## src/rtl/fifo_uart_pkg.sv

```systemverilog
// Shared types and constants for the FIFO-fed UART transmitter.
package fifo_uart_pkg;

  typedef enum logic [2:0] {
    ST_IDLE,
    ST_READ,
    ST_WAIT,
    ST_START,
    ST_DATA,
    ST_STOP
  } tx_state_e;

  localparam int   DATA_BITS  = 8;
  localparam logic IDLE_LEVEL = 1'b1;

endpackage

```

## src/rtl/uart_baud_cnt.sv

```systemverilog
// Bit-period timer: counts 0..CLKS_PER_BIT-1 while enabled and flags the
// last cycle of each bit period.
module uart_baud_cnt #(
  parameter int CLKS_PER_BIT = 434
) (
  input  logic clk,
  input  logic rst,
  input  logic clr,
  input  logic en,
  output logic bit_tick
);

  localparam int            CW   = (CLKS_PER_BIT > 2) ? $clog2(CLKS_PER_BIT) : 1;
  localparam logic [CW-1:0] LAST = CW'(CLKS_PER_BIT - 1);

  logic [CW-1:0] cnt_q, cnt_d;

  assign bit_tick = en && (cnt_q == LAST);

  // Next count: clear has priority, otherwise advance and wrap at the bit boundary.
  always_comb begin
    cnt_d = cnt_q;
    if (clr) begin
      cnt_d = '0;
    end else if (en) begin
      cnt_d = bit_tick ? '0 : cnt_q + CW'(1);
    end
  end

  // Count register with synchronous reset.
  always_ff @(posedge clk) begin
    if (rst) begin
      cnt_q <= '0;
    end else begin
      cnt_q <= cnt_d;
    end
  end

endmodule

```

## src/rtl/fifo_uart_tx.sv

```systemverilog
// Pops bytes from a synchronous FIFO and sends each as an 8N1 UART frame.
//
// state    | meaning
// ---------+---------------------------------------------------------
// ST_IDLE  | line high, waiting for enable with a non-empty FIFO
// ST_READ  | one-cycle pop pulse to the FIFO
// ST_WAIT  | FIFO output valid, loaded into the shift register
// ST_START | start bit (low) for one bit period
// ST_DATA  | eight data bits, LSB first
// ST_STOP  | stop bit (high); frame_done on its final cycle
module fifo_uart_tx
  import fifo_uart_pkg::*;
#(
  parameter int CLKS_PER_BIT = 434
) (
  input  logic                 clk,
  input  logic                 rst,
  input  logic                 enable,
  input  logic                 fifo_empty,
  output logic                 fifo_rd,
  input  logic [DATA_BITS-1:0] fifo_data,
  output logic                 txd,
  output logic                 busy,
  output logic                 frame_done
);

  if (CLKS_PER_BIT < 2) begin : g_bad_cpb
    $error("fifo_uart_tx: CLKS_PER_BIT must be at least 2");
  end

  localparam logic [2:0] LAST_BIT = 3'(DATA_BITS - 1);

  tx_state_e            state_q, state_d;
  logic [DATA_BITS-1:0] shift_q, shift_d;
  logic [2:0]           bit_cnt_q, bit_cnt_d;
  logic                 baud_clr, baud_en, bit_tick;

  uart_baud_cnt #(
    .CLKS_PER_BIT(CLKS_PER_BIT)
  ) u_baud (
    .clk     (clk),
    .rst     (rst),
    .clr     (baud_clr),
    .en      (baud_en),
    .bit_tick(bit_tick)
  );

  // Next-state and Moore output decode; the FIFO is only looked at in idle,
  // so a frame in flight can never cause an underflow.
  always_comb begin
    state_d    = state_q;
    shift_d    = shift_q;
    bit_cnt_d  = bit_cnt_q;
    fifo_rd    = 1'b0;
    txd        = IDLE_LEVEL;
    busy       = 1'b1;
    frame_done = 1'b0;
    baud_clr   = 1'b0;
    baud_en    = 1'b0;
    unique case (state_q)
      ST_IDLE: begin
        busy = 1'b0;
        if (enable && !fifo_empty) state_d = ST_READ;
      end
      ST_READ: begin
        fifo_rd = 1'b1;
        state_d = ST_WAIT;
      end
      ST_WAIT: begin
        shift_d  = fifo_data;
        baud_clr = 1'b1;
        state_d  = ST_START;
      end
      ST_START: begin
        txd     = 1'b0;
        baud_en = 1'b1;
        if (bit_tick) state_d = ST_DATA;
      end
      ST_DATA: begin
        txd     = shift_q[0];
        baud_en = 1'b1;
        if (bit_tick) begin
          shift_d   = {1'b0, shift_q[DATA_BITS-1:1]};
          bit_cnt_d = bit_cnt_q + 3'd1;
          if (bit_cnt_q == LAST_BIT) state_d = ST_STOP;
        end
      end
      ST_STOP: begin
        baud_en = 1'b1;
        if (bit_tick) begin
          frame_done = 1'b1;
          state_d    = ST_IDLE;
        end
      end
      default: state_d = ST_IDLE;
    endcase
  end

  // State, shift register and bit counter with synchronous reset.
  always_ff @(posedge clk) begin
    if (rst) begin
      state_q   <= ST_IDLE;
      shift_q   <= '0;
      bit_cnt_q <= '0;
    end else begin
      state_q   <= state_d;
      shift_q   <= shift_d;
      bit_cnt_q <= bit_cnt_d;
    end
  end

endmodule

```

## config.mk

```make
export PLATFORM = ihp-sg13g2
export DESIGN_NAME = fifo_uart_tx
export DESIGN_NICKNAME = d
export VERILOG_FILES = /design/src/rtl/fifo_uart_pkg.sv /design/src/rtl/uart_baud_cnt.sv /design/src/rtl/fifo_uart_tx.sv
export SDC_FILE = /design/constraint.sdc
export NUM_CORES = 1
export LEC_CHECK = 0
export ABC_AREA = 1
export BUFFER_PORTS_ARGS = -buffer_cell sg13g2_buf_2
export CELL_PAD_IN_SITES_DETAIL_PLACEMENT = 0
export CELL_PAD_IN_SITES_GLOBAL_PLACEMENT = 2
export CORE_UTILIZATION = 39
export DETAILED_ROUTE_END_ITERATION = 10
export PLACE_DENSITY = 0.92
export SLEW_MARGIN = 20
export SYNTH_ARGS = -nofsm -noshare
export SYNTH_HDL_FRONTEND = slang
export SYNTH_SLANG_ARGS = --single-unit
```

## constraint.sdc

```tcl
create_clock -name clk -period 2.65 [get_ports clk]
set_input_delay 0.53 -clock clk [delete_from_list [all_inputs] [get_ports clk]]
set_output_delay 0.53 -clock clk [all_outputs]
set_load 0.05 [all_outputs]
```

Word level (Yosys, flattened, before mapping)
Index checks and enable logic that the tools add are counted.
{ "totals": {"inputBits": 12, "output_inout_bits": 4, "register_bits": 23, "word_cells": 44} }
{ "classes": {"n_eq_ne": 12, "reduce_logical": 10, "muxes": 16, "n_addsub": 2} }
{ "op_table": {"columns": ["operator", "n"], "rows": [
  ["3-bit case mux with 6 select lines", 1],
  ["8-bit case mux with 2 select lines", 1],
  ["3-bit 2-to-1 mux", 5],
  ["9-bit by 1-bit adder with 9-bit output, second input constant", 1],
  ["3-bit == test, second input constant", 3],
  ["9-bit == test, second input constant", 1],
  ["9-bit 2-to-1 mux", 1],
  ["8-bit 2-to-1 mux", 1],
  ["3-bit by 2-bit == test with 1-bit output, second input constant", 2],
  ["1-bit 2-to-1 mux", 6],
  ["2-bit by 1-bit != test with 1-bit output, second input constant", 3],
  ["5-bit AND reduction", 1],
  ["2-bit != test, second input constant", 2],
  ["2-bit AND reduction", 2],
  ["3-bit by 1-bit adder with 3-bit output, second input constant", 1],
  ["3-bit by 1-bit == test with 1-bit output, second input constant", 1],
  ["3-bit zero test", 1],
  ["3-bit OR reduction", 1],
  ["1-bit logical AND", 2],
  ["1-bit case mux with 2 select lines", 1],
  ["2-bit nonzero test", 1],
  ["2-bit OR reduction", 1],
  ["1-bit zero test", 1]
]} }

Logic depth before layout (Yosys ltp)
Gate-level depths: netlist of the first run.
{ "depth": {"word_depth": 6, "depth_mapped": 9, "ltp_nobuf": 8} }

By module
Synthesis of the first run repeated with hierarchy kept, for this count alone.
{ "unflattened": {"hier_cells": 163, "hier_area_um2": 2322.4} }
{ "modules_own_cells": {"columns": ["mod", "area_each_um2", "cells_each", "seq_area_each_um2", "n_inst"], "rows": [
  ["fifo_uart_tx", 1466.0, 104, 685.8, 1],
  ["uart_baud_cnt", 856.4, 59, 440.9, 1]
]} }

Worst setup path before layout of the first run
Ideal clock, no wire load.
{ "synth_path": {"path_type": "register to output", "from": "register state_q[1]", "to": "output port txd", "slack_ns": 1.150, "required_time_ns": 2.120, "path_buffers": 1, "path_stages_with_launch": 5, "arrival_ns": 0.970, "path_cell_list": "dfrbpq_1 nor2_2 nand2_2 buf_1 o21ai_1"} }
{ "synth_between": {"elab_chain_len": 2, "elab_cells_between_ends": 3, "classes_between": "eq/ne: 2; mux: 1"} }
{ "synth_lines": {"columns": ["element", "line", "text"], "rows": [
  ["start, declared", "fifo_uart_tx.sv:33", "tx_state_e state_q, state_d;"],
  ["start signal, assigned", "fifo_uart_tx.sv:106", "state_q <= state_d;"],
  ["3-bit == test or 3-bit by 2-bit == test with 1-bit output (tied branches)", "fifo_uart_tx.sv:60", "unique case (state_q)"],
  ["1-bit case mux with 2 select lines *", "fifo_uart_tx.sv:60", null],
  ["end, declared", "fifo_uart_tx.sv:22", "output logic txd,"]
]} }
Every way passes the cells marked *; elsewhere a longest branch is shown, timed or not.

Worst setup path after layout of the first run
{ "layout_path": {"from": "register u_baud.cnt_q[2]", "to": "output port frame_done"} }
{ "layout_between": {"elab_chain_len": 4} }
{ "layout_lines": {"columns": ["element", "line", "text"], "rows": [
  ["start, declared", "uart_baud_cnt.sv:16", "logic [CW-1:0] cnt_q, cnt_d;"],
  ["start signal, assigned", "uart_baud_cnt.sv:35", "cnt_q <= cnt_d;"],
  ["9-bit == test", "uart_baud_cnt.sv:18", "assign bit_tick = en && (cnt_q == LAST);"],
  ["1-bit logical AND", "uart_baud_cnt.sv:18", null],
  ["1-bit 2-to-1 mux", "fifo_uart_tx.sv:90", "if (bit_tick) begin"],
  ["1-bit 2-to-1 mux", "fifo_uart_tx.sv:60", null],
  ["end, declared", "fifo_uart_tx.sv:24", "output logic frame_done"]
]} }
No other way between the ends.

==> impl_metrics.tcl, run 1 <==
set metrics [dict create \
    clock.fmax_mhz 619.5 \
    finalCritPeriodShare 0.6091 \
    clockBufferDepth 2 \
    use_metal3 0.06718 \
    fp-row-count 20 \
    max_slew_margin 0.8673 \
    yosysSeqAreaShare 0.4597 \
    peakVddDrop_mv 3.124 \
    drv_cap 0 \
    ys_top_cells_by_area "dfrbpq_1, nand2_1, nor2_1, a21oi_1, nand3_1" \
    yosysUniqueCellTypes 22 \
    arrival_ps 1080 \
    vias 1168 \
    setup_viol 0 \
    yosysWarningCount 1 \
    drc 0 \
    min_from "u_baud.cnt_q[8]$_SDFFE_PP0P_" \
    netlist.area_leader.share 0.4597 \
    grt_use_metal2 0.1285 \
    path_cells "nor3_1 -> nand3_1 -> nor2_1 -> buf_2" \
    cts_setup_buffers 0 \
    fp.coreArea_um2 5951 \
    period_minus_slack_ps 1614 \
    nNetsFinal 244 \
    synth_area_leader_cell "dfrbpq_1" \
    grt_max_degree 9 \
    cts_resized 0 \
    tightest_slew_ps 332.7 \
    antenna_left 0 \
    required_ps 2120 \
    min_path_type "flip-flop to flip-flop" \
    timing.rr.end "shift_q[4]$_SDFFE_PP0P_" \
    syn_avg_cell_area_um2 13.18 \
    r2r_start "state_q[0]$_SDFFE_PP0P_" \
    synthCells 186 \
    layout-drive-gt1-share 0.1169 \
    metal4_usage 0 \
    initial_utilization 0.4119 \
    gp_congestion 0.4708 \
    syn_area_um2 2451 \
    reg2reg_slack_ps 1310 \
    die_height_um 114.3 \
    worst-setup-path-type "flip-flop to output port" \
    viasPerCell 5.056 \
    holdBufCountCts 0 \
    wl_per_cell_um 17.33 \
    worst-path-max-fanout 5 \
    rsz0062_at_grt "no" \
    grt_first_pass_wirelength_um 6638 \
    busiest_layer "Metal2" \
    drt_wl_total_um 4004 \
    die_w_um 114.3 \
    ioPinCount 16 \
    dr.pass1.iters 4 \
    h-tree-depth 2 \
    grt_overflow 0 \
    antenna_found_initial 0 \
    place_area_um2 2743 \
    areaGrowthSynthToFinish_pct 15.10 \
    cts_root_buf "buf_4" \
    slowest_stage "nand3_1" \
    finalHoldViolCount 0 \
    p_per_area_nw_per_um2 343.1 \
    tns_ps 0 \
    clk_pin_slew_worst_paths_ps 40 \
    clock_sinks 23 \
    r2r_cells 9 \
    slew_violations 0 \
    layout_common_cells "nand2_1, nor2_1, dfrbpq_1, tiehi, inv_1" \
    insertion_delay_ps 190 \
    ys_ff_latch 23 \
    crit_path_end_kind "output port" \
    drt_iter0_drc 45 \
    whs_path_depth 2 \
    grt_pass1_vias 1147 \
    dpl.hpwl_um 3300 \
    final_area_um2 2821 \
    taps 0 \
    crit_path_start "u_baud.cnt_q[2]$_SDFFE_PP0P_" \
    cts_tree "done" \
    critical_path.endpoint "frame_done" \
    power_mw 0.9680 \
    cp-start-kind "flip-flop" \
    cts-buffers-inserted 5 \
    port-buffer-count 15 \
    p_leak_nw 200.7 \
    layout_commonest_cell "nand2_1" \
    cp_slowest_stage_delay_ps 240 \
    grt.total_usage 0.04704 \
    antenna_cells 0 \
    drv_fanout 0 \
    die-area_um2 13060 \
    run_status "complete, no violations" \
    fin_skew_ps 3.213 \
]
==> Yosys cell counts <==
| master | instances |
|---|---|
| nand4_1 | 2 |
| inv_1 | 21 |
| nand2b_1 | 3 |
| nor2b_1 | 10 |
| nor2_1 | 27 |
| buf_8 | 1 |
| xnor2_1 | 1 |
| nand3_1 | 15 |
| xor2_1 | 2 |
| nor3_1 | 4 |
| inv_2 | 1 |
| a21o_1 | 1 |
| a21oi_1 | 21 |
| nand3b_1 | 1 |
| tiehi | 1 |
| nand2_1 | 42 |
| nor2_2 | 1 |
| buf_1 | 1 |
| buf_2 | 1 |
| nand2_2 | 5 |
| o21ai_1 | 2 |
| dfrbpq_1 | 23 |
==> critical path: cells and delay by family, from the launching register on <==
kind                   cells  cell delay (ps)
DFF                        1              200
and+or+nand+nor            3              520
buffers and inverters      1              170
==> how the worst min path moves through the flow <==
stage                                              end  slack, ps
after CTS                 u_baud.cnt_q[8]$_SDFFE_PP0P_        310
after global routing           shift_q[6]$_SDFFE_PP0P_        330
after global placement    u_baud.cnt_q[8]$_SDFFE_PP0P_        290
after floorplan                shift_q[7]$_SDFFE_PP0P_        270
after detailed placement  u_baud.cnt_q[8]$_SDFFE_PP0P_        300
final                     u_baud.cnt_q[8]$_SDFFE_PP0P_        300
==> report_power, final <==
part | internal (mW) | switching [mW]
clock network | 0.0706 | 0.0725
registers | 0.542 | 0.0252
logic | 0.0931 | 0.165
==> registers in the layout, summed over array words and instances (netlist names) <==
signal,count
shift_q,8
u_baud.cnt_q,9
state_q,3
bit_cnt_q,3
==> routing by layer <==
| layer | wire, um | vias to the layer above |
|---|---|---|
| Metal5 | 0 | - |
| Metal4 | 31 | 0 |
| Metal3 | 1590 | 6 |
| Metal2 | 2382 | 487 |
| Metal1 | - | 675 |
==> kinds of logic (layout without fill, tap and decap cells) <==
group                  after synthesis  count (layout)  synth area share
AO/OA/AOI/OAI                       24              24           0.09030
buffers and inverters               25              48           0.06588
AND/OR/NAND/NOR                    110             110            0.3634
flip-flops                          23              23            0.4597
XOR/XNOR                             3               3           0.01776
other                                1              23          0.002961
==> cell type report <==
type | instances | area, um^2
clock buffer | 5 | 72.58
clock inverter | 1 | 5.443
fill | 378 | 3130
inverter | 22 | 121.6
multi-input combinational | 137 | 1156
sequential | 23 | 1127
tie | 23 | 166.9
timing repair buffer | 20 | 172.4
==> per-stage QoR <==
stage / hold WS [ps] / utilization / setup WS, ps / std cells
5_1_grt: 330.6 / 0.4741 / 877.0 / 231
4_1_cts: 308.8 / 0.4741 / 998.1 / 231
2_1_floorplan: 274.4 / - / 1150 / 208
6_report: 301.1 / 0.4741 / 1036 / 231
3_3_place_gp: 285.5 / 0.4610 / 1229 / 225
3_5_place_dp: 296.5 / 0.4610 / 1224 / 225
Note: power is estimated with default switching activity, not from simulation.
==> run 2: changes to the inputs <==
--- a/config.mk
+++ b/config.mk
@@ -9,9 +9,9 @@
 export BUFFER_PORTS_ARGS = -buffer_cell sg13g2_buf_2
 export CELL_PAD_IN_SITES_DETAIL_PLACEMENT = 0
 export CELL_PAD_IN_SITES_GLOBAL_PLACEMENT = 2
-export CORE_UTILIZATION = 39
+export CORE_UTILIZATION = 33
 export DETAILED_ROUTE_END_ITERATION = 10
-export PLACE_DENSITY = 0.92
+export PLACE_DENSITY = 0.83
 export SLEW_MARGIN = 20
 export SYNTH_ARGS = -nofsm -noshare
 export SYNTH_HDL_FRONTEND = slang
==> constraint.sdc (replaced) <==
create_clock -name clk -period 1.4 [get_ports clk]
set_input_delay 0.28 -clock clk [delete_from_list [all_inputs] [get_ports clk]]
set_output_delay 0.28 -clock clk [all_outputs]
set_load 0.05 [all_outputs]
==> run 2 against run 1 <==
Critical path type unchanged. Global-route usage fell by 0.45 points. Register-to-register slack worse by 1000 ps. Largest power group unchanged. Critical path depth rose by 2. Cell area up 3.5%. Via count increased by 2.3%. Clock-buffer cell count unchanged. Die area up 12%. Setup slack worse by 920 ps. Critical endpoint unchanged.
==> impl_metrics.tcl, run 2 (synthesized netlist as in run 1, its figures left out) <==
set metrics [dict create \
    cts_tree "done" \
    fp.coreArea_um2 7145 \
    required_ps 1120 \
    wl_per_cell_um 16.96 \
    gp_congestion 0.4832 \
    port-buffer-count 15 \
    place_area_um2 2803 \
    die_w_um 121.2 \
    run_status "complete, no violations" \
    max_slew_margin 0.9283 \
    setup_viol 0 \
    tightest_slew_ps 179.7 \
    top_regs "u_baud.cnt_q: 9 flops, shift_q: 8 flops" \
    power_mw 1.857 \
    finalNonFillerCells 240 \
    die_height_um 121.2 \
    nNetsFinal 253 \
    insertion_delay_ps 190 \
    place_ws_ps 223.5 \
    grt.total_usage 0.04252 \
    holdBufCountCts 0 \
    dr.pass1.iters 4 \
    reg2reg_slack_ps 270 \
    vias 1195 \
    ioPinCount 16 \
    layout_common_cells "nand2_1, nor2_1, dfrbpq_1, tiehi, inv_1" \
    clock.fmax_mhz 778.0 \
    crit_path_end_kind "output port" \
    grt_first_pass_wirelength_um 6883 \
    grt_max_degree 9 \
    layout-drive-gt1-share 0.1292 \
    grt_pass1_vias 1249 \
    areaGrowthSynthToFinish_pct 19.10 \
    cts-buffers-inserted 5 \
    clock_sinks 23 \
    finalHoldViolCount 0 \
    largest_reg_flops 9 \
    worst-setup-path-type "flip-flop to output port" \
    worst_slack_ps 114.7 \
    dpl.hpwl_um 3237 \
    taps 0 \
    clk_pin_slew_worst_paths_ps 50 \
    cp-start-kind "flip-flop" \
    hold_ws_ps 262.5 \
    h-tree-depth 2 \
    dp_cells 231 \
    drv_fanout 0 \
    final_area_um2 2919 \
    antenna_left 0 \
    drt_wl_total_um 4071 \
    regMostFlops "u_baud.cnt_q" \
    cts_root_buf "buf_4" \
    viasPerCell 4.979 \
    min_path_type "input pin to flip-flop" \
    grt_overflow 0 \
    die-area_um2 14690 \
    clockBufferDepth 2 \
    slew_violations 0 \
    worst-path-max-fanout 5 \
    layout_commonest_cell "nand2_1" \
    fin_skew_ps 5.725 \
    p_per_area_nw_per_um2 636.1 \
    period_minus_slack_ps 1285 \
    drv_cap 0 \
    fp-row-count 22 \
    finalCritPeriodShare 0.9181 \
    p_leak_nw 265.2 \
    antenna_found_initial 0 \
    antenna_cells 0 \
    arrival_ps 1010 \
    drt_iter0_drc 44 \
    initial_utilization 0.3431 \
    peakVddDrop_mv 3.651 \
    drc 0 \
]
run 2: cell types whose count changed in the layout (fill, tap and decap cells not counted), sizes merged:
cell	previous run	this run
buf	25	34
run 2: cell type report:
| class | instances | area, um^2 |
|---|---|---|
| clock inverter | 1 | 5.443 |
| clock buffer | 5 | 72.58 |
| tie | 23 | 166.9 |
| sequential | 23 | 1127 |
| fill | 496 | 4226 |
| timing repair buffer | 29 | 263.1 |
| inverter | 22 | 121.6 |
| multi-input combinational | 137 | 1163 |
run 2: timing repair:
action | 4_1_cts | 5_1_grt
endpoints found under the setup margin | 1 | 2
hold endpoints to repair | 0 | 0
pin swaps | 1 | 1
setup buffers | 0 | 3
gates resized for setup | 0 | 2
run 2: critical path, stage by stage (launching register included):
cell	delay, ps
dfrbpq_1	220
nand2_1	100
inv_1	70
nand3_1	100
buf_4	100
nor2_1	70
buf_2	160
run 2: worst paths after layout:
path                                startpoint                            to  depth (start not counted)
setup / recovery  u_baud.cnt_q[7]$_SDFFE_PP0P_                    frame_done                          6
hold / removal                             rst       shift_q[7]$_SDFFE_PP0P_                          2
setup reg to reg       state_q[2]$_SDFFE_PP0P_  u_baud.cnt_q[8]$_SDFFE_PP0P_                          8
hold reg to reg   u_baud.cnt_q[8]$_SDFFE_PP0P_  u_baud.cnt_q[8]$_SDFFE_PP0P_                          2
run 2: power breakdown:
group	internal (mW)	switching (mW)	total [mW]
sequential	1.02	0.0450	1.07
combinational	0.199	0.309	0.508
clock	0.134	0.146	0.280
run 2: layer usage:
metal	routed length, um	vias to the layer above	track usage
Metal1	-	692	-
Metal4	3	4	0
Metal5	22	-	0
Metal3	1741	8	0.06818
Metal2	2303	491	0.1063
run 2: through the flow:
stage                     setup TNS (ps)  utilization
after floorplan                        0            -
after global placement                 0       0.3923
after detailed placement               0       0.3923
after CTS                              0       0.4033
after global routing              -1.564       0.4086
final                                  0       0.4086
==> run 3: changes to the inputs <==
--- a/config.mk
+++ b/config.mk
@@ -5,12 +5,11 @@
 export SDC_FILE = /design/constraint.sdc
 export NUM_CORES = 1
 export LEC_CHECK = 0
-export ABC_AREA = 1
-export BUFFER_PORTS_ARGS = -buffer_cell sg13g2_buf_2
 export CELL_PAD_IN_SITES_DETAIL_PLACEMENT = 0
 export CELL_PAD_IN_SITES_GLOBAL_PLACEMENT = 2
-export CORE_UTILIZATION = 33
+export CORE_UTILIZATION = 37
 export DETAILED_ROUTE_END_ITERATION = 10
+export DONT_BUFFER_PORTS = 1
 export PLACE_DENSITY = 0.83
 export SLEW_MARGIN = 20
 export SYNTH_ARGS = -nofsm -noshare
==> run 3 against run 2 <==
Die area is 3.0% lower. Critical endpoint unchanged. Non-clock buffer count down 13. Power is 30% lower. Flip-flop and latch count unchanged. Core utilization up 2.2 points. Global-route usage rose by 0.49 points. Largest power group unchanged. Final cell count down 16%. Hold slack lost 120 ps. Setup slack lost 71 ps.
==> impl_metrics.tcl, run 3 <==
set metrics [dict create \
    run_status "complete, no violations" \
    h-tree-depth 2 \
    ys_ff_latch 23 \
    die_w_um 119.4 \
    period_minus_slack_ps 1356 \
    slew_violations 0 \
    finalNonFillerCells 202 \
    drv_fanout 0 \
    p_seq_frac 0.713 \
    drv_cap 0 \
    yosysWarningCount 1 \
    fp-row-count 21 \
    finalHoldViolCount 0 \
    grt_overflow 0 \
    cellInternalPower_mw 1.083 \
    syn_avg_cell_area_um2 15.40 \
    p_sw_frac 0.1653 \
    drt_wl_total_um 4594 \
    ioPinCount 16 \
    gp_congestion 0.4678 \
    synth_area_leader_cell "dfrbpq_1" \
    areaGrowthSynthToFinish_pct 9.028 \
    worst_slack_ps 43.90 \
    top_regs "u_baud.cnt_q: 9 flops, shift_q: 8 flops" \
    p_leak_nw 242.3 \
    worst-path-max-fanout 4 \
    antenna_cells 0 \
    pwr-share-comb 0.073 \
    peakVddDrop_mv 4.847 \
    port-buffer-count 0 \
    p_per_area_nw_per_um2 452.1 \
    grt_max_degree 20 \
    worst-setup-path-type "flip-flop to output port" \
    clk_pin_slew_worst_paths_ps 50 \
    drc 0 \
    layout_common_cells "nor2_1, dfrbpq_1, tiehi, o21ai_1, buf_1" \
    setup_viol 0 \
    layout-drive-gt1-share 0.06931 \
    clockPowerShare 0.214 \
    yosysSeqAreaShare 0.4280 \
    p_sw_mw 0.2145 \
    required_ps 1120 \
    ys.flop_type "dfrbpq_1" \
    nNetsFinal 215 \
    dr.pass1.iters 4 \
    synthCells 171 \
    place_ws_ps 112.2 \
    clockBufferDepth 2 \
    grt_first_pass_wirelength_um 7596 \
    fin_skew_ps 4.776 \
    rsz0062_at_grt "yes" \
    holdBufCountCts 0 \
    antenna_left 0 \
    cts_tree "done" \
    synth_commonest_cells "dfrbpq_1, nor2_1, o21ai_1" \
    dpl.hpwl_um 3533 \
    drt_iter0_drc 49 \
    regMostFlops "u_baud.cnt_q" \
    wl_per_cell_um 22.74 \
    dp_cells 195 \
    viasPerCell 6.069 \
    cts_root_buf "buf_4" \
    vias 1226 \
    cts-buffers-inserted 5 \
    tightest_slew_ps 342.1 \
    fp.coreArea_um2 6668 \
    die_height_um 119.4 \
    arrival_ps 1080 \
    max_slew_margin 0.8636 \
    initial_utilization 0.3948 \
    finalCritPeriodShare 0.9686 \
    yosysUniqueCellTypes 30 \
    cp-start-kind "flip-flop" \
    min_path_type "input pin to flip-flop" \
    power_mw 1.298 \
    antenna_found_initial 0 \
    ys_top_cells_by_area "dfrbpq_1, nor2_1, o21ai_1, a221oi_1, nand3b_1" \
    taps 0 \
    grt.total_usage 0.04747 \
    netlist.area_leader.share 0.4280 \
    syn_area_um2 2633 \
    insertion_delay_ps 190 \
    largest_reg_flops 9 \
    clock_sinks 23 \
    tns_ps 0 \
    clock.fmax_mhz 737.4 \
    crit_path_end_kind "output port" \
    grt_pass1_vias 1288 \
    die-area_um2 14240 \
]
run 3: changes by cell type after synthesis, sizes merged, moves of 4 or more:
cell | previous run | this run
nand2 | 47 | 6
inv | 22 | 6
o21ai | 2 | 18
nand3 | 15 | 1
a21oi | 21 | 10
a221oi | 0 | 11
buf | 3 | 13
nand3b | 1 | 9
nand2b | 3 | 8
nand4 | 2 | 7
mux2 | 0 | 4
nor2 | 28 | 24
or3 | 0 | 4
run 3: worst paths after layout:
kind / start / to / slack [ps] / depth (start not counted)
worst max-delay path: u_baud.cnt_q[5]$_SDFFE_PP0P_ / frame_done / 40 / 4
worst min-delay path: rst / shift_q[2]$_SDFFE_PP0P_ / 140 / 1
worst max register to register: u_baud.cnt_q[5]$_SDFFE_PP0P_ / bit_cnt_q[2]$_SDFFE_PP0P_ / 120 / 6
worst min register to register: shift_q[7]$_SDFFE_PP0P_ / shift_q[7]$_SDFFE_PP0P_ / 300 / 2
run 3: cell type report:
class                   instances  area, um^2
inverters                       6       32.66
tie cells                      23       166.9
clock inverters                 1       5.443
flip-flops and latches         23        1127
repair buffers                 16       137.9
multi-input cells             128        1328
fillers                       430        3798
clock buffers                   5       72.58
run 3: timing repair:
action	4_1_cts	5_1_grt
resized for setup	1	4
endpoints found under the setup margin	1	9
pin swaps	1	1
setup buffers	1	0
run 3: worst max-delay path: stages (launching register included):
cell	delay (ps)
dfrbpq_1	210
nor2b_1	140
nand4_1	180
nor4_2	210
buf_8	140
run 3: stage by stage:
step	hold WS (ps)	instance area, um^2	utilization
2_1_floorplan	275.5	2803	-
3_3_place_gp	287.1	2762	0.4142
3_5_place_dp	292.9	2762	0.4142
4_1_cts	137.5	2852	0.4278
5_1_grt	125.7	2870	0.4305
6_report	139.9	2870	0.4305
run 3: layer usage:
metal	global-route usage	share of wire	wire, um
Metal4	0	0.013	62
Metal2	0.1119	0.51	2364
Metal5	0	0	0
Metal3	0.08132	0.47	2167
run 3: logic make-up (layout without fill, tap and decap cells):
| logic type | after synthesis | after routing | share of synthesized area |
|---|---|---|---|
| flip-flops | 23 | 23 | 0.4280 |
| XOR/XNOR | 2 | 2 | 0.01103 |
| AO/OA/AOI/OAI | 42 | 42 | 0.1709 |
| buffers and inverters | 19 | 28 | 0.07168 |
| AND/OR/NAND/NOR | 80 | 80 | 0.2881 |
| other | 1 | 23 | 0.002757 |
| multiplexers | 4 | 4 | 0.02757 |
run 3: power groups by stage:
stage | registers [mW] | logic (mW) | clock network, mW
after global placement | 0.937 | 0.0907 | 0
after floorplan | 0.931 | 0.0911 | 0
after CTS | 0.925 | 0.0926 | 0.291
after detailed placement | 0.937 | 0.0918 | 0
final | 0.926 | 0.0948 | 0.277
after global routing | 0.926 | 0.106 | 0.319
